This design was run with a modified .lib file in place of the original IHP SG13G2 PDK's. Gate delays, capacitances and power were changed (see the excerpt below), so these are not the results of the original IHP SG13G2. The PDK's .lef, .gds and wire RC files are unchanged.

[src/rtl/alu_issue_if.sv]
// alu_issue_if: upstream instruction handshake plus the issued ALU operation
// for the execute-stage issue register. The slave modport is the issue
// register's view; master is the surrounding pipeline's view.
// Also provides the shared ALU opcode encoding when no other file has.

`ifndef ALUADD
`define ALUADD  4'd0
`define ALUSUB  4'd1
`define ALUSLL  4'd2
`define ALUSLT  4'd3
`define ALUSLTU 4'd4
`define ALUXOR  4'd5
`define ALUSRL  4'd6
`define ALUSRA  4'd7
`define ALUOR   4'd8
`define ALUAND  4'd9
`endif

interface alu_issue_if #(
    parameter int XLEN = 32,
    parameter int OPW  = 4
);
    logic            in_valid;
    logic            in_ready;
    logic [31:0]     instr;
    logic [XLEN-1:0] pc;
    logic [XLEN-1:0] rs1_data;
    logic [XLEN-1:0] rs2_data;
    logic            out_valid;
    logic            out_ready;
    logic [OPW-1:0]  alu_op;
    logic [XLEN-1:0] alu_a;
    logic [XLEN-1:0] alu_b;
    logic [4:0]      rd;
    logic            illegal;

    modport slave (
        input  in_valid, instr, pc, rs1_data, rs2_data, out_ready,
        output in_ready, out_valid, alu_op, alu_a, alu_b, rd, illegal
    );

    modport master (
        output in_valid, instr, pc, rs1_data, rs2_data, out_ready,
        input  in_ready, out_valid, alu_op, alu_a, alu_b, rd, illegal
    );
endinterface

[src/rtl/alu_issue.sv]
// alu_issue: execute-stage issue register. Decodes OP / OP-IMM / LUI / AUIPC
// RV32I instructions into an ALU opcode and operands, held in a single
// valid/ready register with stall and flush. Unsupported encodings issue as a
// benign ADD 0,0 -> x0 with illegal set.
// Optional: define ALU_ISSUE_PERF_EN to add issued_cnt / illegal_cnt counters.

module alu_issue #(
    parameter int XLEN = 32,
    parameter int OPW  = 4
) (
    input  logic        clk,
    input  logic        rst_n,
    input  logic        flush,
`ifdef ALU_ISSUE_PERF_EN
    output logic [31:0] issued_cnt,
    output logic [31:0] illegal_cnt,
`endif
    alu_issue_if.slave  bus
);

    localparam logic [6:0] OPC_OP    = 7'b0110011;
    localparam logic [6:0] OPC_IMM   = 7'b0010011;
    localparam logic [6:0] OPC_LUI   = 7'b0110111;
    localparam logic [6:0] OPC_AUIPC = 7'b0010111;
    localparam logic [6:0] F7_BASE   = 7'b0000000;
    localparam logic [6:0] F7_ALT    = 7'b0100000;

    // funct3 to base ALU operation (ADD/SRL variants before funct7 refinement)
    function automatic logic [OPW-1:0] base_op(input logic [2:0] f3);
        case (f3)
            3'b000:  return `ALUADD;
            3'b001:  return `ALUSLL;
            3'b010:  return `ALUSLT;
            3'b011:  return `ALUSLTU;
            3'b100:  return `ALUXOR;
            3'b101:  return `ALUSRL;
            3'b110:  return `ALUOR;
            default: return `ALUAND;
        endcase
    endfunction

    logic [6:0]        opcode;
    logic [2:0]        funct3;
    logic [6:0]        funct7;
    logic signed [11:0] imm12;
    logic signed [31:0] immu;
    logic [XLEN-1:0]   imm_i;
    logic [XLEN-1:0]   imm_u;
    logic [XLEN-1:0]   shamt;

    assign opcode = bus.instr[6:0];
    assign funct3 = bus.instr[14:12];
    assign funct7 = bus.instr[31:25];
    assign imm12  = bus.instr[31:20];
    assign immu   = {bus.instr[31:12], 12'b0};
    assign imm_i  = XLEN'(imm12);
    assign imm_u  = XLEN'(immu);
    assign shamt  = XLEN'(bus.instr[24:20]);

    logic [OPW-1:0]  dec_op;
    logic [XLEN-1:0] dec_a;
    logic [XLEN-1:0] dec_b;
    logic [4:0]      dec_rd;
    logic            dec_ill;

    // Decode the incoming instruction; illegal encodings collapse to ADD 0,0 -> x0
    always_comb begin
        dec_op  = `ALUADD;
        dec_a   = '0;
        dec_b   = '0;
        dec_ill = 1'b0;
        case (opcode)
            OPC_OP: begin
                dec_a = bus.rs1_data;
                dec_b = bus.rs2_data;
                if (funct7 == F7_BASE) begin
                    dec_op = base_op(funct3);
                end else if (funct7 == F7_ALT && funct3 == 3'b000) begin
                    dec_op = `ALUSUB;
                end else if (funct7 == F7_ALT && funct3 == 3'b101) begin
                    dec_op = `ALUSRA;
                end else begin
                    dec_ill = 1'b1;
                end
            end
            OPC_IMM: begin
                dec_a  = bus.rs1_data;
                dec_b  = imm_i;
                dec_op = base_op(funct3);
                if (funct3 == 3'b001) begin
                    dec_b = shamt;
                    if (funct7 != F7_BASE) dec_ill = 1'b1;
                end else if (funct3 == 3'b101) begin
                    dec_b = shamt;
                    if (funct7 == F7_ALT) dec_op = `ALUSRA;
                    else if (funct7 != F7_BASE) dec_ill = 1'b1;
                end
            end
            OPC_LUI: begin
                dec_a = '0;
                dec_b = imm_u;
            end
            OPC_AUIPC: begin
                dec_a = bus.pc;
                dec_b = imm_u;
            end
            default: dec_ill = 1'b1;
        endcase
        if (dec_ill) begin
            dec_op = `ALUADD;
            dec_a  = '0;
            dec_b  = '0;
        end
        dec_rd = dec_ill ? 5'd0 : bus.instr[11:7];
    end

    logic            vld_p1;
    logic [OPW-1:0]  op_p1;
    logic [XLEN-1:0] a_p1;
    logic [XLEN-1:0] b_p1;
    logic [4:0]      rd_p1;
    logic            ill_p1;
    logic            accept;

    assign bus.in_ready = !flush && (!vld_p1 || bus.out_ready);
    assign accept       = bus.in_valid && bus.in_ready;

    // ---- stage p1: issue register (flush beats accept and drain) ----
    always_ff @(posedge clk) begin
        if (!rst_n) begin
            vld_p1 <= 1'b0;
            op_p1  <= '0;
            a_p1   <= '0;
            b_p1   <= '0;
            rd_p1  <= '0;
            ill_p1 <= 1'b0;
        end else if (flush) begin
            vld_p1 <= 1'b0;
        end else if (accept) begin
            vld_p1 <= 1'b1;
            op_p1  <= dec_op;
            a_p1   <= dec_a;
            b_p1   <= dec_b;
            rd_p1  <= dec_rd;
            ill_p1 <= dec_ill;
        end else if (bus.out_ready) begin
            vld_p1 <= 1'b0;
        end
    end

    assign bus.out_valid = vld_p1;
    assign bus.alu_op    = op_p1;
    assign bus.alu_a     = a_p1;
    assign bus.alu_b     = b_p1;
    assign bus.rd        = rd_p1;
    assign bus.illegal   = ill_p1;

`ifdef ALU_ISSUE_PERF_EN
    // Count downstream handshakes, and those carrying an illegal entry
    always_ff @(posedge clk) begin
        if (!rst_n) begin
            issued_cnt  <= '0;
            illegal_cnt <= '0;
        end else if (vld_p1 && bus.out_ready) begin
            issued_cnt <= issued_cnt + 32'd1;
            if (ill_p1) illegal_cnt <= illegal_cnt + 32'd1;
        end
    end
`endif

endmodule
[src/flat_wrapper.sv]
// flat-port wrapper written by rule: the top's interface ports become plain ports
module alu_issue_flat 
#(
    parameter int XLEN = 32,
    parameter int OPW  = 4
)
  (clk, rst_n, flush, bus_in_valid, bus_instr, bus_pc, bus_rs1_data, bus_rs2_data, bus_out_ready, bus_in_ready, bus_out_valid, bus_alu_op, bus_alu_a, bus_alu_b, bus_rd, bus_illegal);
  alu_issue_if #(.XLEN(XLEN), .OPW(OPW)) bus_i ();
  input  logic clk;
  input  logic rst_n;
  input  logic flush;
  input wire logic [$bits(bus_i.in_valid)-1:0] bus_in_valid;
  input wire logic [$bits(bus_i.instr)-1:0] bus_instr;
  input wire logic [$bits(bus_i.pc)-1:0] bus_pc;
  input wire logic [$bits(bus_i.rs1_data)-1:0] bus_rs1_data;
  input wire logic [$bits(bus_i.rs2_data)-1:0] bus_rs2_data;
  input wire logic [$bits(bus_i.out_ready)-1:0] bus_out_ready;
  output wire logic [$bits(bus_i.in_ready)-1:0] bus_in_ready;
  output wire logic [$bits(bus_i.out_valid)-1:0] bus_out_valid;
  output wire logic [$bits(bus_i.alu_op)-1:0] bus_alu_op;
  output wire logic [$bits(bus_i.alu_a)-1:0] bus_alu_a;
  output wire logic [$bits(bus_i.alu_b)-1:0] bus_alu_b;
  output wire logic [$bits(bus_i.rd)-1:0] bus_rd;
  output wire logic [$bits(bus_i.illegal)-1:0] bus_illegal;
  assign bus_i.in_valid = bus_in_valid;
  assign bus_i.instr = bus_instr;
  assign bus_i.pc = bus_pc;
  assign bus_i.rs1_data = bus_rs1_data;
  assign bus_i.rs2_data = bus_rs2_data;
  assign bus_i.out_ready = bus_out_ready;
  assign bus_in_ready = bus_i.in_ready;
  assign bus_out_valid = bus_i.out_valid;
  assign bus_alu_op = bus_i.alu_op;
  assign bus_alu_a = bus_i.alu_a;
  assign bus_alu_b = bus_i.alu_b;
  assign bus_rd = bus_i.rd;
  assign bus_illegal = bus_i.illegal;
  alu_issue #(.XLEN(XLEN), .OPW(OPW)) u_core (.clk(clk), .rst_n(rst_n), .flush(flush), .bus(bus_i));
endmodule
[config.mk]
export PLATFORM = ihp-sg13g2
export DESIGN_NAME = alu_issue_flat
export DESIGN_NICKNAME = d
export VERILOG_FILES = /design/src/rtl/alu_issue_if.sv /design/src/rtl/alu_issue.sv /design/src/flat_wrapper.sv
export SDC_FILE = /design/constraint.sdc
export NUM_CORES = 1
export LEC_CHECK = 0
export ABC_CLOCK_PERIOD_IN_PS = 800
export BUFFER_PORTS_ARGS = -buffer_cell sg13g2_buf_2
export CELL_PAD_IN_SITES_DETAIL_PLACEMENT = 1
export CELL_PAD_IN_SITES_GLOBAL_PLACEMENT = 2
export CORE_MARGIN = 24
export CORE_UTILIZATION = 30
export CTS_CLUSTER_SIZE = 8
export DETAILED_ROUTE_END_ITERATION = 16
export GPL_ROUTABILITY_DRIVEN = 0
export LIB_FILES = /design/modified/sg13g2_stdcell_typ_1p20V_25C.lib
export PLACE_DENSITY_LB_ADDON = 0.25
export SLEW_MARGIN = 20
export SYNTH_ARGS = -nofsm -noshare
export SYNTH_HDL_FRONTEND = slang
export SYNTH_SLANG_ARGS = --single-unit
export TNS_END_PERCENT = 5
[constraint.sdc]
create_clock -name clk -period 0.8 [get_ports clk]
set_input_delay 0.16 -clock clk [delete_from_list [all_inputs] [get_ports clk]]
set_output_delay 0.16 -clock clk [all_outputs]
set_load 0.05 [all_outputs]
[ihp-sg13g2_excerpts/config.mk]
# From ihp-sg13g2/config.mk (excerpt)
# A value set with ?= is a default, which the design's own settings replace.
export DONT_USE_CELLS += \
sg13g2_lgcp_1 \
sg13g2_sighold \
sg13g2_slgcp_1 \
sg13g2_dfrbp_2
export CORE_MARGIN ?= 17.5
export PLACE_DENSITY ?= 0.65
export MIN_ROUTING_LAYER    ?= Metal2
export MAX_ROUTING_LAYER    ?= Metal5
[ihp-sg13g2_excerpts/tech.lef]
# From ihp-sg13g2/lef/sg13g2_tech.lef (excerpt)
LAYER Metal1
  TYPE ROUTING ;
  DIRECTION HORIZONTAL ;
  PITCH 0.42 ;
  WIDTH 0.16 ;
END Metal1
LAYER Metal2
  TYPE ROUTING ;
  DIRECTION VERTICAL ;
  PITCH 0.48 ;
  WIDTH 0.20 ;
END Metal2
LAYER Metal3
  TYPE ROUTING ;
  DIRECTION HORIZONTAL ;
  PITCH 0.42 ;
  WIDTH 0.20 ;
END Metal3
LAYER Metal4
  TYPE ROUTING ;
  DIRECTION VERTICAL ;
  PITCH 0.48 ;
  WIDTH 0.20 ;
END Metal4
LAYER Metal5
  TYPE ROUTING ;
  DIRECTION HORIZONTAL ;
  PITCH 0.42 ;
  WIDTH 0.20 ;
END Metal5
# From ihp-sg13g2/lef/sg13g2_stdcell.lef (excerpt)
SITE CoreSite
  CLASS CORE ;
  SIZE 0.48 BY 3.78 ;
END CoreSite
[ihp-sg13g2_excerpts/setRC.tcl]
# From ihp-sg13g2/setRC.tcl (excerpt)
# Resistance in kohm and capacitance in pF, per um of wire. Final timing uses extracted values instead.
set_layer_rc -layer Metal2 -resistance 2.53519E-03 -capacitance 1.69121E-04
set_layer_rc -layer Metal3 -resistance 1.54329E-03 -capacitance 1.82832E-04
set_layer_rc -layer Metal4 -resistance 6.31424E-04 -capacitance 1.66454E-04
set_layer_rc -layer Metal5 -resistance 6.84051E-04 -capacitance 8.57431E-05
set_wire_rc -signal -resistance 2.07259E-03 -capacitance 1.73072E-04
set_wire_rc -clock -resistance 2.48603E-03 -capacitance 1.44812E-04
[ihp-sg13g2_excerpts/modified/cells.lib]
/* Modified .lib (not the original IHP SG13G2 values) */
/* An excerpt, not the whole library; the values are the modified ones that the flow read. It holds,
   for a selection of cell families, the type with the most total area after synthesis (run 1). It
   also covers part of the worst setup path after layout (run 1). Delay tables are given for some
   arcs of that path, cut to the rows and columns near its slews and loads. The other tables are
   samples, cut to their first index points. Everything else is left out. */
/* /design/modified/sg13g2_stdcell_typ_1p20V_25C.lib (modified) */
library (sg13g2_stdcell_typ_1p20V_25C) {
  delay_model : table_lookup;
  capacitive_load_unit (1,pf);
  leakage_power_unit : "1pW";
  time_unit : "1ns";
  voltage_unit : "1V";
  input_threshold_pct_fall : 50;
  input_threshold_pct_rise : 50;
  nom_voltage : 1.2;
  output_threshold_pct_fall : 50;
  output_threshold_pct_rise : 50;
  slew_lower_threshold_pct_fall : 20;
  slew_lower_threshold_pct_rise : 20;
  slew_upper_threshold_pct_fall : 80;
  slew_upper_threshold_pct_rise : 80;
  power_lut_template (POWER_7x7ds1) {
    variable_1 : input_transition_time;
    variable_2 : total_output_net_capacitance;
  }
  lu_table_template (TIMING_DELAY_7x7ds1) {
    variable_1 : input_net_transition;
    variable_2 : total_output_net_capacitance;
  }
  power_lut_template (passive_POWER_7x1ds1) {
    variable_1 : input_transition_time;
  }
  cell (sg13g2_a22oi_1) {
    area : 10.8486;
    cell_leakage_power : 147.197;
    pin (Y) {
      direction : "output";
      function : "!((A1*A2)+(B1*B2))";
      timing () {
        related_pin : "A1";
        timing_sense : negative_unate;
        timing_type : combinational;
        cell_rise (TIMING_DELAY_7x7ds1) {
          index_1 ("0.0186, 0.0966, 0.174");
          index_2 ("0.001, 0.0234");
          values ( \
            "0.0492085, 0.16885", \
            "0.0746455, 0.199159", \
            "0.089772, 0.224387" \
          );
        }
      }
      internal_power () {
        related_pin : "B2";
        rise_power (POWER_7x7ds1) {
          index_1 ("0.0186, 0.0966, 0.174");
          index_2 ("0.001, 0.0234");
          values ( \
            "0.00236625, 0.00258969", \
            "0.00212411, 0.00238293", \
            "0.00217203, 0.00236518" \
          );
        }
      }
    }
    pin (A1) {
      direction : "input";
      capacitance : 0.00297947;
    }
    pin (A2) {
      direction : "input";
      capacitance : 0.00297186;
    }
    pin (B1) {
      direction : "input";
      capacitance : 0.00291636;
    }
    pin (B2) {
      direction : "input";
      capacitance : 0.00289477;
    }
  }
  cell (sg13g2_and2_1) {
    area : 9.072;
    cell_leakage_power : 100.455;
    pin (X) {
      direction : "output";
      function : "(A*B)";
      timing () {
        related_pin : "A";
        timing_sense : positive_unate;
        timing_type : combinational;
        cell_rise (TIMING_DELAY_7x7ds1) {
          index_1 ("0.0186, 0.0966, 0.174");
          index_2 ("0.001, 0.0234, 0.039");
          values ( \
            "0.053038, 0.108066, 0.143028", \
            "0.0787898, 0.134596, 0.169498", \
            "0.0956888, 0.152156, 0.187238" \
          );
        }
      }
    }
    pin (A) {
      direction : "input";
      capacitance : 0.0022883;
    }
    pin (B) {
      direction : "input";
      capacitance : 0.00228251;
    }
  }
  cell (sg13g2_buf_1) {
    area : 7.2576;
    pin (X) {
      direction : "output";
      function : "A";
      timing () {
        related_pin : "A";
        timing_sense : positive_unate;
        timing_type : combinational;
        cell_rise (TIMING_DELAY_7x7ds1) {
          index_1 ("0.0186, 0.0966");
          index_2 ("0.001, 0.0234");
          values ( \
            "0.0367787, 0.0853331", \
            "0.061401, 0.110429" \
          );
        }
      }
    }
    pin (A) {
      direction : "input";
      capacitance : 0.00194652;
    }
  }
  cell (sg13g2_buf_2) {
    area : 9.072;
    pin (X) {
      direction : "output";
      function : "A";
      timing () {
        related_pin : "A";
        timing_sense : positive_unate;
        timing_type : combinational;
        cell_rise (TIMING_DELAY_7x7ds1) {
          index_1 ("0.0186, 0.0966");
          index_2 ("0.0468, 0.078, 0.1296");
          values ( \
            "0.0933895, 0.125776, 0.179019", \
            "0.121895, 0.154246, 0.207452" \
          );
        }
      }
    }
    pin (A) {
      direction : "input";
      capacitance : 0.00225256;
    }
  }
  cell (sg13g2_buf_8) {
    area : 23.5872;
    cell_leakage_power : 886.643;
    pin (X) {
      direction : "output";
      function : "A";
    }
    pin (A) {
      direction : "input";
      capacitance : 0.00736657;
    }
  }
  cell (sg13g2_dfrbpq_1) {
    area : 48.9888;
    cell_leakage_power : 306.31;
    pin (Q) {
      direction : "output";
      function : "IQ";
      timing () {
        related_pin : "CLK";
        timing_sense : non_unate;
        timing_type : rising_edge;
        cell_fall (TIMING_DELAY_7x7ds1) {
          index_1 ("0.0186, 0.0966, 0.174");
          index_2 ("0.001, 0.0234");
          values ( \
            "0.0848568, 0.115015", \
            "0.105542, 0.135769", \
            "0.119447, 0.149659" \
          );
        }
      }
    }
    pin (CLK) {
      direction : "input";
      capacitance : 0.00238192;
      internal_power () {
        rise_power (passive_POWER_7x1ds1) {
          index_1 ("0.0186, 0.0966");
          values ( \
            "0.012041, 0.0116199" \
          );
        }
      }
    }
    pin (D) {
      direction : "input";
      capacitance : 0.00122087;
    }
    pin (RESET_B) {
      direction : "input";
      capacitance : 0.00437453;
    }
    ff (IQ,IQN) {
      clear : "RESET_B'";
      clocked_on : "CLK";
      next_state : "D";
    }
  }
  cell (sg13g2_inv_1) {
    area : 5.4432;
    cell_leakage_power : 69.9336;
    pin (Y) {
      direction : "output";
      function : "!(A)";
      timing () {
        related_pin : "A";
        timing_sense : negative_unate;
        timing_type : combinational;
        cell_rise (TIMING_DELAY_7x7ds1) {
          index_1 ("0.0186, 0.0966");
          index_2 ("0.001, 0.0234, 0.039");
          values ( \
            "0.0193308, 0.0798031, 0.120449", \
            "0.0374434, 0.119736, 0.162001" \
          );
        }
      }
    }
    pin (A) {
      direction : "input";
      capacitance : 0.00332624;
    }
  }
  cell (sg13g2_mux2_1) {
    area : 18.144;
    cell_leakage_power : 174.901;
    pin (X) {
      direction : "output";
      function : "(!S*A0)+(S*A1)";
      timing () {
        related_pin : "A0";
        timing_sense : positive_unate;
        timing_type : combinational;
        cell_rise (TIMING_DELAY_7x7ds1) {
          index_1 ("0.0186, 0.0966, 0.174");
          index_2 ("0.001, 0.0234");
          values ( \
            "0.0614324, 0.116346", \
            "0.0890472, 0.144219", \
            "0.107839, 0.163705" \
          );
        }
      }
    }
    pin (A0) {
      direction : "input";
      capacitance : 0.00228005;
    }
    pin (A1) {
      direction : "input";
      capacitance : 0.00236538;
    }
    pin (S) {
      direction : "input";
      capacitance : 0.00414125;
    }
  }
  cell (sg13g2_nand2b_1) {
    area : 9.072;
    pin (Y) {
      direction : "output";
      function : "!(!A_N*B)";
      timing () {
        related_pin : "B";
        timing_sense : negative_unate;
        timing_type : combinational;
        cell_rise (TIMING_DELAY_7x7ds1) {
          index_1 ("0.0186, 0.0966");
          index_2 ("0.001, 0.0234");
          values ( \
            "0.015694, 0.0542923", \
            "0.0314035, 0.0802968" \
          );
        }
      }
    }
    pin (A_N) {
      direction : "input";
      capacitance : 0.00221976;
    }
    pin (B) {
      direction : "input";
      capacitance : 0.00299512;
    }
  }
  cell (sg13g2_nand3_1) {
    area : 9.072;
    cell_leakage_power : 104.622;
    pin (Y) {
      direction : "output";
      function : "!(A*B*C)";
    }
    pin (A) {
      direction : "input";
      capacitance : 0.00285097;
    }
    pin (B) {
      direction : "input";
      capacitance : 0.0029794;
    }
    pin (C) {
      direction : "input";
      capacitance : 0.00294938;
    }
  }
  cell (sg13g2_nor2b_1) {
    area : 9.072;
    cell_leakage_power : 115.93;
    pin (Y) {
      direction : "output";
      function : "!(A+!B_N)";
      timing () {
        related_pin : "B_N";
        timing_sense : positive_unate;
        timing_type : combinational;
        cell_rise (TIMING_DELAY_7x7ds1) {
          index_1 ("0.0186, 0.0966");
          index_2 ("0.001, 0.0234");
          values ( \
            "0.0388209, 0.109727", \
            "0.0569317, 0.127972" \
          );
        }
      }
    }
    pin (A) {
      direction : "input";
      capacitance : 0.00295271;
    }
    pin (B_N) {
      direction : "input";
      capacitance : 0.00228859;
    }
  }
  cell (sg13g2_o21ai_1) {
    area : 9.072;
    cell_leakage_power : 165.898;
    pin (Y) {
      direction : "output";
      function : "!((A1+A2)*B1)";
      timing () {
        related_pin : "A1";
        timing_sense : negative_unate;
        timing_type : combinational;
        cell_rise (TIMING_DELAY_7x7ds1) {
          index_1 ("0.0186, 0.0966, 0.174");
          index_2 ("0.001, 0.0234, 0.039");
          values ( \
            "0.035426, 0.118522, 0.175422", \
            "0.0505346, 0.135697, 0.192746", \
            "0.0603585, 0.150395, 0.207653" \
          );
        }
      }
      internal_power () {
        related_pin : "B1";
        rise_power (POWER_7x7ds1) {
          index_1 ("0.0186, 0.0966");
          index_2 ("0.001, 0.0234, 0.039");
          values ( \
            "0.00176066, 0.00229458, 0.00228666", \
            "0.00160122, 0.0020492, 0.00208971" \
          );
        }
      }
    }
    pin (A1) {
      direction : "input";
      capacitance : 0.0032704;
    }
    pin (A2) {
      direction : "input";
      capacitance : 0.00324038;
    }
    pin (B1) {
      direction : "input";
      capacitance : 0.00311334;
    }
  }
  cell (sg13g2_tiehi) {
    area : 7.2576;
    cell_leakage_power : 50.5175;
    pin (L_HI) {
      direction : "output";
      function : "1";
    }
  }
  cell (sg13g2_xnor2_1) {
    area : 14.5152;
    cell_leakage_power : 249.302;
    pin (Y) {
      direction : "output";
      function : "!(A^B)";
      timing () {
        related_pin : "A";
        timing_sense : non_unate;
        timing_type : combinational;
        cell_rise (TIMING_DELAY_7x7ds1) {
          index_1 ("0.0186, 0.0966, 0.174");
          index_2 ("0.001, 0.0234");
          values ( \
            "0.0543961, 0.186415", \
            "0.0819378, 0.218583", \
            "0.0990472, 0.246367" \
          );
        }
      }
    }
    pin (A) {
      direction : "input";
      capacitance : 0.00511583;
    }
    pin (B) {
      direction : "input";
      capacitance : 0.00463036;
    }
  }
}
Results with the modified .lib:
; Word-level counts from Yosys, hierarchy flattened
; Cells that the tools add are included.
[classes]
reduce_logical = 15
n_bitwise = 2
eq_ne = 11
muxes = 26
[ops]
columns = operator, n
row1 = $mux W32, 4
row2 = $pmux W32 S3, 1
row3 = $pmux W32 S2, 1
row4 = $pmux W4 S7, 1
row5 = $mux W4, 6
row6 = $eq A7 B6 Y1 const B, 3
row7 = $eq A7 B5 Y1 const B, 2
row8 = $eq A3 B3 Y1 const B, 3
row9 = $mux W1, 9
row10 = $pmux W4 S2, 1
row11 = $logic_not A7 Y1, 1
row12 = $reduce_bool A7 Y1, 1
row13 = $eq A3 B2 Y1 const B, 2
row14 = $reduce_or A2 Y1, 3
row15 = $mux W5, 1
row16 = $logic_and A1 B1 Y1, 4
row17 = $eq A3 B1 Y1 const B, 1
row18 = $logic_not A3 Y1, 1
row19 = $mux W3, 1
row20 = $pmux W1 S3, 1
row21 = $logic_not A1 Y1, 2
row22 = $not A1 Y1, 2
row23 = $reduce_and A2 Y1, 1
row24 = $reduce_bool A2 Y1, 1
row25 = $logic_or A1 B1 Y1, 1
[totals]
output_inout_bits = 76
inputBits = 133
ff_bits = 75

; Logic depth before layout (Yosys ltp)
; Gate-level depths: netlist (run 1).
[logic_depth]
word_depth = 7
ltp_mapped = 9
depth_no_buf = 5

; Worst setup path before layout (run 1)
; OpenSTA, ideal clock, no wires.
[synth_timing]
kind = input port to flip-flop
from = input bus_instr[14]
to = register u_core.b_p1[12], in the netlist u_core.bus.alu_b[12]
t_required_ps = 735
cell_stages = 8
arrival_ps = 609
path_slack_ps = 126
cell_sequence = buf_16 xnor2_1 a21oi_2 nor3_2 nand2_2 buf_8 buf_8 a21oi_2
[synth_via]
elab_chain_len = 7
word_cells_on_any_way = 15
classes_between = eq/ne (2) / mux (10) / reduce/logical (3)
[synth_lines]
columns = item, line_no
row1 = from (decl), flat_wrapper.sv:13  ; input wire logic [$bits(bus_i.instr)-1:0] bus_instr;
row2 = $eq A3 B3 Y1, "alu_issue.sv:80, alu_issue.sv:93"
row3 = $logic_and A1 B1 Y1, alu_issue.sv:80  ; end else if (funct7 == F7_ALT && funct3 == 3'b101) begin
row4 = $mux W1, alu_issue.sv:80
row5 = $mux W1, alu_issue.sv:78  ; end else if (funct7 == F7_ALT && funct3 == 3'b000) begin
row6 = $mux W1, alu_issue.sv:76  ; if (funct7 == F7_BASE) begin
row7 = $pmux W1 S3, alu_issue.sv:72  ; case (opcode)
row8 = $mux W32 *, alu_issue.sv:109  ; if (dec_ill) begin
row9 = to (signal assigned), alu_issue.sv:134  ; b_p1 <= '0;
row10 = to (signal assigned), alu_issue.sv:143  ; b_p1 <= dec_b;
row11 = to (decl), alu_issue.sv:120  ; logic [XLEN-1:0] b_p1;
; Mark *: on every way between the ends. The rest lies on a longest branch, timed or not.
; A chain may end at the register's enable or synchronous reset.

; Worst setup path in the final report (run 1)
[layout_timing]
from = register u_core.vld_p1, in the netlist u_core.bus.out_valid
to = output bus_in_ready
[layout_via]
elab_chain_len = 3
[layout_lines]
columns = item, line_no
row1 = from (decl), alu_issue.sv:117  ; logic vld_p1;
row2 = from (signal assigned), alu_issue.sv:131  ; vld_p1 <= 1'b0;
row3 = from (signal assigned), alu_issue.sv:138  ; vld_p1 <= 1'b0;
row4 = from (signal assigned), alu_issue.sv:140  ; vld_p1 <= 1'b1;
row5 = $logic_not A1 Y1, alu_issue.sv:125  ; assign bus.in_ready = !flush && (!vld_p1 || bus.out_ready);
row6 = $logic_or A1 B1 Y1, alu_issue.sv:125
row7 = $logic_and A1 B1 Y1, alu_issue.sv:125
row8 = to (decl), flat_wrapper.sv:18  ; output wire logic [$bits(bus_i.in_ready)-1:0] bus_in_ready;
; No other way between the ends.

; Cells and area after synthesis (run 1), for the excerpt's cell types
[synth_cell_usage]
columns = lib_cell, n, area_um2
row1 = dfrbpq_1, 75, 3674.2
row2 = a22oi_1, 63, 683.5
row3 = o21ai_1, 73, 662.3
row4 = nand3_1, 53, 480.8
row5 = nand2b_1, 42, 381.0
row6 = buf_8, 9, 212.3
row7 = buf_1, 28, 203.2
row8 = buf_2, 15, 136.1
row9 = mux2_1, 5, 90.7
row10 = nor2b_1, 6, 54.4
row11 = and2_1, 3, 27.2
row12 = inv_1, 5, 27.2
row13 = xnor2_1, 1, 14.5
row14 = tiehi, 1, 7.3
row15 = other types (17), 112, 1175.7
row16 = all cells, 491, 7830.4

; Slew, load and delay along the final worst setup path (run 1)
; Loads are pin plus wire capacitance. Wire resistance can move a delay away from a plain table lookup.
[layout_launch]
kind = flip-flop to output port
launch_clock_arrival_ns = 0.1942
[layout_path_arcs]
columns = lib_cell, pins, edges, input_wire_delay_ns, in_slew_ns, fanout, load_pF, cell_delay_ns
row1 = dfrbpq_1, CLK->Q, rise->fall, 0.0000, 0.0179, 2, 0.0073, 0.0932
row2 = nand2b_1, B->Y, fall->rise, 0.0001, 0.0174, 2, 0.0088, 0.0287
row3 = buf_1, A->X, rise->rise, 0.0001, 0.0286, 3, 0.0100, 0.0594
row4 = nor2b_1, B_N->Y, rise->rise, 0.0001, 0.0364, 1, 0.0042, 0.0532
row5 = buf_2, A->X, rise->rise, 0.0000, 0.0287, 1, 0.0602, 0.1098
[layout_capture]
arrival_ns = 0.5407
t_required_ns = 0.6400
path_slack_ns = 0.0993

Results with the modified .lib:
==> results.toml, run 1 <==
[critical_path]
crit_path_end_kind = "output pin"
critical_path_class = "reg -> out"
max_stage_delay_ns = 0.11
path_cells = "nand2b_1 > buf_1 > nor2b_1 > buf_2"
cp.required_ns = 0.64
worstPathArrival_ns = 0.54
crit_path_max_fanout = 3
crit_path_top_delay_cell = "buf_2"
crit_buf_inv = 2
reg2reg_setup_slack_ns = 0.14
worst_setup_path_start_kind = "register"
crit_family = "buffers and inverters"

[die]
start_util_pct = 30.6
taps = 0
io_pins = 209
row_count = 42
core-area_um2 = 25600
die_h_um = 210
die_w_um = 210
die_area_um2 = 43900

[timing]
rsz0062_at_grt = "false"
finalHoldViolations = 0
fmax_ghz = 1.43
period_needed_ns = 0.701
setup_viol = 0
slew_viol_final = 0
drv_fanout = 1
fin_crit_sh_pct = 87.6
slew_headroom_pct = 94.6
skew_ns = 0.00276
tightest_slew_ns = 0.135

[power]
power_density_nw_per_um2 = 897
power.total_uw = 10100
ir_drop_v = 0.0139
cellLeakagePower_uw = 0.805

[layout]
finalNonFillerCells = 849
final_cell_area_um2 = 11200
diodes = 0
syn_to_final_growth_pct = 43.4
fillers = 1867
mostFrequentLayoutCell = "buf_2"
final_layout_size_suffix_gt1_share_pct = 34.2
postLayoutCoreUtil_pct = 43.9
nNetsFinal = 979
multi_input_area_um2 = 3430
register_area_um2 = 3670
final_cell_mix = "buf_2 (248), buf_1 (76), dfrbpq_1 (75), tiehi (75), o21ai_1 (73)"

[clocking]
cts_num_sinks = 75
cts_resized = 0
cts.clk_slew.worst_paths_ns = 0.02
clk_latency_ns = 0.20
cts_hold_buf = 0
ctsHtreeMaxLevel = 4
cts-buffers-inserted = 17
cts_buffer_depth = 2
postCtsSetupBuffers = 0
cts-root-buf = "buf_8"
tritoncts = "done"

[logic_synthesis]
yosys.area.top_type = "dfrbpq_1"
ys_warn_count = 1
yosys.cell_types.count = 31
synthesis.area_um2 = 7830
synthTopCellsByArea = "dfrbpq_1 (47%), a22oi_1 (8.7%), o21ai_1 (8.5%), nand3_1 (6.1%), nand2b_1 (4.9%)"
synth.yosys.seq_area_share_pct = 46.9
syn_inst = 491
synth-seq-cells = 75
yosysTopAreaCellShare_pct = 46.9
syn_avg_cell_area_um2 = 16.0

[routing]
drt.antenna.violating_nets = 0
drt-initial-drc-count = 253
wire_per_inst_um = 31.1
drt-total-wl_um = 26400
via_count = 4703
via_per_inst = 5.54
drtPass1Iterations = 4
drc_errors = 0

[grt]
grt_max_degree = 17
antenna_found_initial = 0
grt_pass1_vias = 5099
grt.overflow.total = 0
grt_pass1_wl_um = 38600
grt_use_total_pct = 7.91

[status]
status = "finished, violations left"
failed_checks = "fanout limit"

[place]
portBuffers = 208
dpl_cell_area_um2 = 10400
place_inst = 827
dp_hpwl_um = 22800

[min_path]
min_path_type = "in -> reg"

[flow_run]
cap_violations = 0
## worst reg2reg max path, delay by kind of cell, from the launching register on
family | cells | stage delay (ns)
AOI/OAI and AO/OA | 1 | 0.06
buffers and inverters | 2 | 0.20
DFF | 1 | 0.09
and+or+nand+nor | 4 | 0.24
## registers in the layout (all words and copies together) (netlist names)
signal                flops
u_core.bus.rd             5
u_core.bus.illegal        1
u_core.bus.out_valid      1
u_core.bus.alu_op         4
u_core.bus.alu_b         32
u_core.bus.alu_a         32
## area by class of cell
class	count	area share, %
multi-input cells	352	30.5
clock buffers	22	7.07
inverters	6	0.307
flip-flops and latches	75	32.7
tie cells	75	4.84
repair buffers	319	24.5
## power breakdown
group	total (µW)	internal, µW	switching, µW
clock	3700	2530	1170
combinational	808	321	486
sequential	5580	5570	4.73
total	10100	8420	1660
## logic make-up (layout without fill, tap and decap cells)
group / Yosys count / count (layout) / share of synthesized area (%)
DFF: 75 / 75 / 46.9
xor gates and xnor gates: 1 / 1 / 0.185
AOI/OAI and AO/OA: 183 / 183 / 24.2
other: 1 / 75 / 0.0927
buffers and inverters: 63 / 347 / 9.20
and+or+nand+nor: 163 / 163 / 18.2
muxes: 5 / 5 / 1.16
## worst paths after layout
| check | startpoint | endpoint | cells after the start |
|---|---|---|---|
| worst min-delay path | bus_instr[8] | u_core.bus.rd[1] | 3 |
| worst min register to register | u_core.bus.alu_b[9] | u_core.bus.alu_b[9] | 2 |
| worst max register to register | u_core.bus.out_valid | u_core.bus.alu_a[4] | 7 |
| worst max-delay path | u_core.bus.out_valid | bus_in_ready | 4 |
## stage by stage
| stage | setup TNS (ns) | setup slack, ns | hold slack (ns) |
|---|---|---|---|
| 2_1_floorplan | 0 | 0.126 | 0.214 |
| 3_3_place_gp | -5.17 | -0.110 | 0.144 |
| 3_5_place_dp | -5.38 | -0.123 | 0.148 |
| 4_1_cts | 0 | 0.0877 | 0.0489 |
| 5_1_grt | 0 | 0.0209 | 0.0558 |
| 6_report | 0 | 0.0993 | 0.0687 |
## routing by layer
metal,share of wire (%),global-route usage (%),up-vias,wire (µm)
Metal3,45,12.8,34,12000
Metal1,-,-,2458,-
Metal2,54,19.5,2211,14300
Metal4,0.71,0,0,187
Metal5,0,0,-,0
## cell usage after synthesis
| cell type | instances |
|---|---|
| buf_2 | 15 |
| xnor2_1 | 1 |
| tiehi | 1 |
| nand3b_1 | 1 |
| nor2_1 | 3 |
| nor2_2 | 1 |
| nand2_2 | 1 |
| dfrbpq_1 | 75 |
| inv_1 | 5 |
| a22oi_1 | 63 |
| o21ai_1 | 73 |
| and2_1 | 3 |
| buf_8 | 9 |
| nor4_1 | 4 |
| nand2b_1 | 42 |
| buf_16 | 2 |
| a221oi_1 | 1 |
| nand2_1 | 42 |
| buf_4 | 3 |
| inv_2 | 1 |
| nand4_1 | 1 |
| nand3_1 | 53 |
| a21oi_2 | 21 |
| buf_1 | 28 |
| nor3_2 | 1 |
| a21oi_1 | 24 |
| and3_1 | 2 |
| mux2_1 | 5 |
| a21o_1 | 1 |
| nor2b_1 | 6 |
| nor3_1 | 3 |
Note: power is estimated with default switching activity, not from simulation.
==> run 2, diff against run 1 <==
--- a/config.mk
+++ b/config.mk
@@ -10,5 +10,5 @@
 export CELL_PAD_IN_SITES_DETAIL_PLACEMENT = 1
 export CELL_PAD_IN_SITES_GLOBAL_PLACEMENT = 2
-export CORE_MARGIN = 24
+export CORE_MARGIN = 25
 export CORE_UTILIZATION = 30
 export CTS_CLUSTER_SIZE = 8
==> constraint.sdc (replaced) <==
create_clock -name clk -period 0.8 [get_ports clk]
set_input_delay 0.16 -clock clk [delete_from_list [all_inputs] [get_ports clk]]
set_output_delay 0.16 -clock clk [all_outputs]
set_load 0.01 [all_outputs]
Results with the modified .lib:
==> results.toml, run 2 (synthesized netlist as in run 1, its figures left out) <==
[timing]
fin_tns_setup_ns = 0
setup_viol = 0
tightest_slew_ns = 0.167
drv_fanout = 1
skew_ns = 0.00511
slew_headroom_pct = 93.4
fmax_ghz = 1.42
rsz0062_at_grt = "false"
period_needed_ns = 0.704
finalHoldViolations = 0
fin_crit_sh_pct = 88.0
slew_viol_final = 0
worst_hold_slack_ns = 0.0682

[clocking]
cts-root-buf = "buf_8"
cts.clk_slew.worst_paths_ns = 0.02
tritoncts = "done"
postCtsSetupBuffers = 0
cts-buffers-inserted = 17
cts_hold_buf = 0
clk_latency_ns = 0.20
ctsHtreeMaxLevel = 4
cts_buffer_depth = 2
cts_num_sinks = 75
cts_resized = 0

[critical_path]
reg2reg_setup_slack_ns = 0.18
path_common_cell = "buf_2"
reg2reg_from = "u_core.bus.out_valid"
worstPathArrival_ns = 0.83
max_stage_delay_ns = 0.15
r2r_cells = 7
crit_buf_inv = 4
crit_path_end_kind = "register"
cp.depth = 8
path_cells = "buf_2 > buf_2 > nor4_1 > o21ai_1 > nand2_2 > buf_2 > buf_2 > a21oi_2"
worst_setup_path_start_kind = "primary input"
crit_family = "buffers and inverters"
cp.required_ns = 0.93
crit_path_top_delay_cell = "nor4_1"
critPathCapture = "u_core.bus.alu_b[19]"
r2r_end = "u_core.bus.alu_b[19]"
critical_path_class = "in -> reg"
crit_path_max_fanout = 8
worstSetupStartpoint = "bus_instr[5]"

[min_path]
min_path_type = "in -> reg"

[power]
p_seq_share_pct = 55.5
clkPwrFrac_pct = 36.6
combinationalPowerShare_pct = 7.9
sw_frac_of_total_pct = 16.2
p_sw_uw = 1630
internal-power_uw = 8430
ir_drop_v = 0.0253
power_density_nw_per_um2 = 889
cellLeakagePower_uw = 0.791

[grt]
grt_pass1_vias = 5165
grt.overflow.total = 0
grt_pass1_wl_um = 39600
grt_use_total_pct = 8.03
grt_max_degree = 17
antenna_found_initial = 0

[die]
row_count = 42
die_w_um = 212
taps = 0
core-area_um2 = 25500
io_pins = 209
start_util_pct = 30.7
die_h_um = 212
die_area_um2 = 44800

[routing]
wire_per_inst_um = 32.0
drtPass1Iterations = 6
drt.antenna.violating_nets = 0
via_per_inst = 5.53
drc_errors = 0
drt-total-wl_um = 27400
via_count = 4737
drt-initial-drc-count = 240

[layout]
syn_to_final_growth_pct = 44.4
final_layout_size_suffix_gt1_share_pct = 35.3
mostFrequentLayoutCell = "buf_2"
fillers = 1896
final_cell_mix = "buf_2 (260), dfrbpq_1 (75), tiehi (75)"
nNetsFinal = 986
diodes = 0

[place]
dp_hpwl_um = 23600
portBuffers = 208

[status]
status = "finished, violations left"
failed_checks = "fanout limit"

[flow_run]
cap_violations = 0
## run 2: changes by cell type in the layout (fill, tap and decap cells not counted), sizes merged
cell | previous run | this run
buf | 341 | 348
## run 2: power groups by stage
| stage | logic, µW | registers [µW] | clock network [µW] |
|---|---|---|---|
| CTS | 788 | 5580 | 3760 |
| global route | 883 | 5580 | 3900 |
| finish | 792 | 5580 | 3680 |
| global placement | 761 | 5610 | 0 |
| detailed placement | 782 | 5610 | 0 |
| floorplan | 403 | 5610 | 0 |
## run 2: worst register-to-register path: cells and delay by family, from the launching register on
| kind | cells | stage delay, ns |
|---|---|---|
| simple gates | 4 | 0.22 |
| buf+inv | 2 | 0.19 |
| flops | 1 | 0.09 |
| compound gates | 1 | 0.06 |
## run 2: metal layers
metal   up-vias  share of wire, %  wire length (µm)  track usage (%)
Metal4        0               1.3               368            0.108
Metal5        -                 0                 0                0
Metal3       62                44             12000             12.6
Metal1     2474                 -                 -                -
Metal2     2201                55             15000             20.2
## run 2: worst min path at each step
| stage | end | from | depth (start not counted) | slack [ns] |
|---|---|---|---|---|
| after floorplan | u_core.bus.rd[0] | u_core.bus.rd[0] | 2 | 0.15 |
| after global placement | u_core.bus.alu_a[25] | u_core.bus.alu_a[25] | 2 | 0.14 |
| after detailed placement | u_core.bus.alu_b[0] | u_core.bus.alu_b[0] | 2 | 0.15 |
| after CTS | u_core.bus.rd[3] | bus_instr[10] | 3 | 0.05 |
| after global routing | u_core.bus.rd[2] | bus_instr[9] | 3 | 0.05 |
| final | u_core.bus.rd[3] | bus_instr[10] | 3 | 0.07 |
## run 2: metrics by stage
| step | cell area (µm²) | std cells | total power (µW) | worst slack, ns | utilization, % |
|---|---|---|---|---|---|
| 3_5_place_dp | 10500 | 834 | 6390 | -0.0735 | 41.2 |
| 6_report | 11300 | 856 | 10100 | 0.0960 | 44.3 |
| 4_1_cts | 11300 | 856 | 10100 | 0.126 | 44.3 |
| 2_1_floorplan | 8370 | 565 | 6010 | 0.126 | - |
| 3_3_place_gp | 10500 | 834 | 6370 | -0.0323 | 41.2 |
| 5_1_grt | 11300 | 856 | 10400 | 0.0681 | 44.3 |
## run 2: layout make-up
type / count / area [µm²] / share of cell area (%)
inverters: 6 / 34.5 / 0.305
clock buffers: 22 / 795 / 7.03
multi-input cells: 352 / 3430 / 30.3
repair buffers: 326 / 2830 / 25.0
flip-flops and latches: 75 / 3670 / 32.5
tie cells: 75 / 544 / 4.81
==> run 3, diff against run 2 <==
- CORE_MARGIN: 25 -> unset
Results with the modified .lib:
==> results.toml, run 3 (synthesized netlist as in run 1, its figures left out) <==
[die]
io_pins = 209
core-area_um2 = 25600
die_w_um = 197
die_h_um = 197
row_count = 42
start_util_pct = 30.6
taps = 0
die_area_um2 = 38600

[layout]
fillers = 1867
final_layout_size_suffix_gt1_share_pct = 35.0
mostFrequentLayoutCell = "buf_2"
multi_input_area_um2 = 3430
syn_to_final_growth_pct = 44.2
diodes = 0
postLayoutCoreUtil_pct = 44.1
finalNonFillerCells = 855
final_cell_mix = "buf_2 (257), dfrbpq_1 (75), tiehi (75)"
register_area_um2 = 3670
nNetsFinal = 985

[critical_path]
reg2reg_setup_slack_ns = 0.09
cp.required_ns = 0.93
worstSetupStartpoint = "u_core.bus.out_valid"
r2r_end = "u_core.bus.alu_a[14]"
crit_path_end_kind = "register"
crit_path_max_fanout = 8
worstPathArrival_ns = 0.83
worst_setup_path_start_kind = "register"
reg2reg_from = "u_core.bus.out_valid"
critical_path_class = "reg -> reg"
r2r_cells = 8

[status]
failed_checks = "fanout limit"
status = "finished, violations left"

[timing]
fmax_ghz = 1.42
fin_crit_sh_pct = 88.3
rsz0062_at_grt = "false"
slew_viol_final = 0
fin_tns_setup_ns = 0
period_needed_ns = 0.706
setup_viol = 0
worst_hold_slack_ns = 0.0591
drv_fanout = 1
tightest_slew_ns = 0.172
slew_headroom_pct = 93.1
skew_ns = 0.00740
finalHoldViolations = 0

[grt]
grt.overflow.total = 0
grt_use_total_pct = 8.61
grt_pass1_vias = 4853
grt_max_degree = 17
grt_pass1_wl_um = 36800
antenna_found_initial = 0

[place]
portBuffers = 208
dp_hpwl_um = 21400
place_inst = 833

[routing]
drtPass1Iterations = 4
wire_per_inst_um = 29.5
drc_errors = 0
drt-initial-drc-count = 229
drt-total-wl_um = 25200
via_count = 4661
via_per_inst = 5.45
drt.antenna.violating_nets = 0

[clocking]
postCtsSetupBuffers = 0
cts_resized = 0
cts_num_sinks = 75
cts_buffer_depth = 2
clk_latency_ns = 0.20
tritoncts = "done"
ctsHtreeMaxLevel = 4
cts_hold_buf = 0
cts.clk_slew.worst_paths_ns = 0.02
cts-root-buf = "buf_8"
cts-buffers-inserted = 17

[min_path]
hold_end = "u_core.bus.rd[1]"
hp-start = "bus_instr[8]"
min_path_type = "in -> reg"
min_path_cells = 3

[flow_run]
cap_violations = 0

[power]
ir_drop_v = 0.0277
cellLeakagePower_uw = 0.803
power_density_nw_per_um2 = 892
[run 3: cell count changes in the layout (fill, tap and decap cells not counted), sizes merged]
cell | before | now
buf | 348 | 347
[run 3: power by group]
part | switching (µW) | internal, µW
sequential | 5.06 | 5570
combinational | 459 | 328
clock | 1180 | 2530
total | 1640 | 8430
[run 3: per-stage QoR]
| step | area (µm²) | power [µW] | setup WS (ns) |
|---|---|---|---|
| 4_1_cts | 11300 | 10100 | 0.0828 |
| 3_5_place_dp | 10500 | 6390 | -0.0690 |
| 3_3_place_gp | 10500 | 6370 | -0.0267 |
| 6_report | 11300 | 10100 | 0.0936 |
| 2_1_floorplan | 8370 | 6010 | 0.126 |
| 5_1_grt | 11300 | 10400 | 0.0383 |
[run 3: worst max path at each step]
stage                      endpoint  slack [ns]  cells after the start
5_1_grt        u_core.bus.alu_a[13]        0.04                      8
3_3_place_gp   u_core.bus.alu_op[1]       -0.03                      8
2_1_floorplan  u_core.bus.alu_b[12]        0.13                      8
6_report       u_core.bus.alu_a[14]        0.09                      8
4_1_cts        u_core.bus.alu_a[14]        0.08                      8
3_5_place_dp   u_core.bus.alu_b[12]       -0.07                      8
[run 3: per-layer routing]
| layer | global-route usage, % | share of wire [%] | vias to the layer above | wire length [µm] |
|---|---|---|---|---|
| Metal1 | - | - | 2476 | - |
| Metal2 | 21.9 | 54 | 2118 | 13600 |
| Metal3 | 13.4 | 44 | 67 | 11200 |
| Metal4 | 0 | 1.7 | 0 | 427 |
| Metal5 | 0 | 0 | - | 0 |
[run 3: area by class of cell]
cell class,instances,area share (%)
Tie cell,75,4.82
Multi-Input combinational cell,352,30.4
Timing Repair Buffer,325,24.9
Clock buffer,22,7.04
Inverter,6,0.305
Sequential cell,75,32.5
[run 3: critical path, stage by stage, from the launching register on]
cell      delay (ns)
dfrbpq_1        0.10
nand2b_1        0.04
nand2_1         0.07
buf_2           0.08
buf_2           0.07
buf_1           0.12
buf_1           0.09
nand3_1         0.05
o21ai_1         0.02
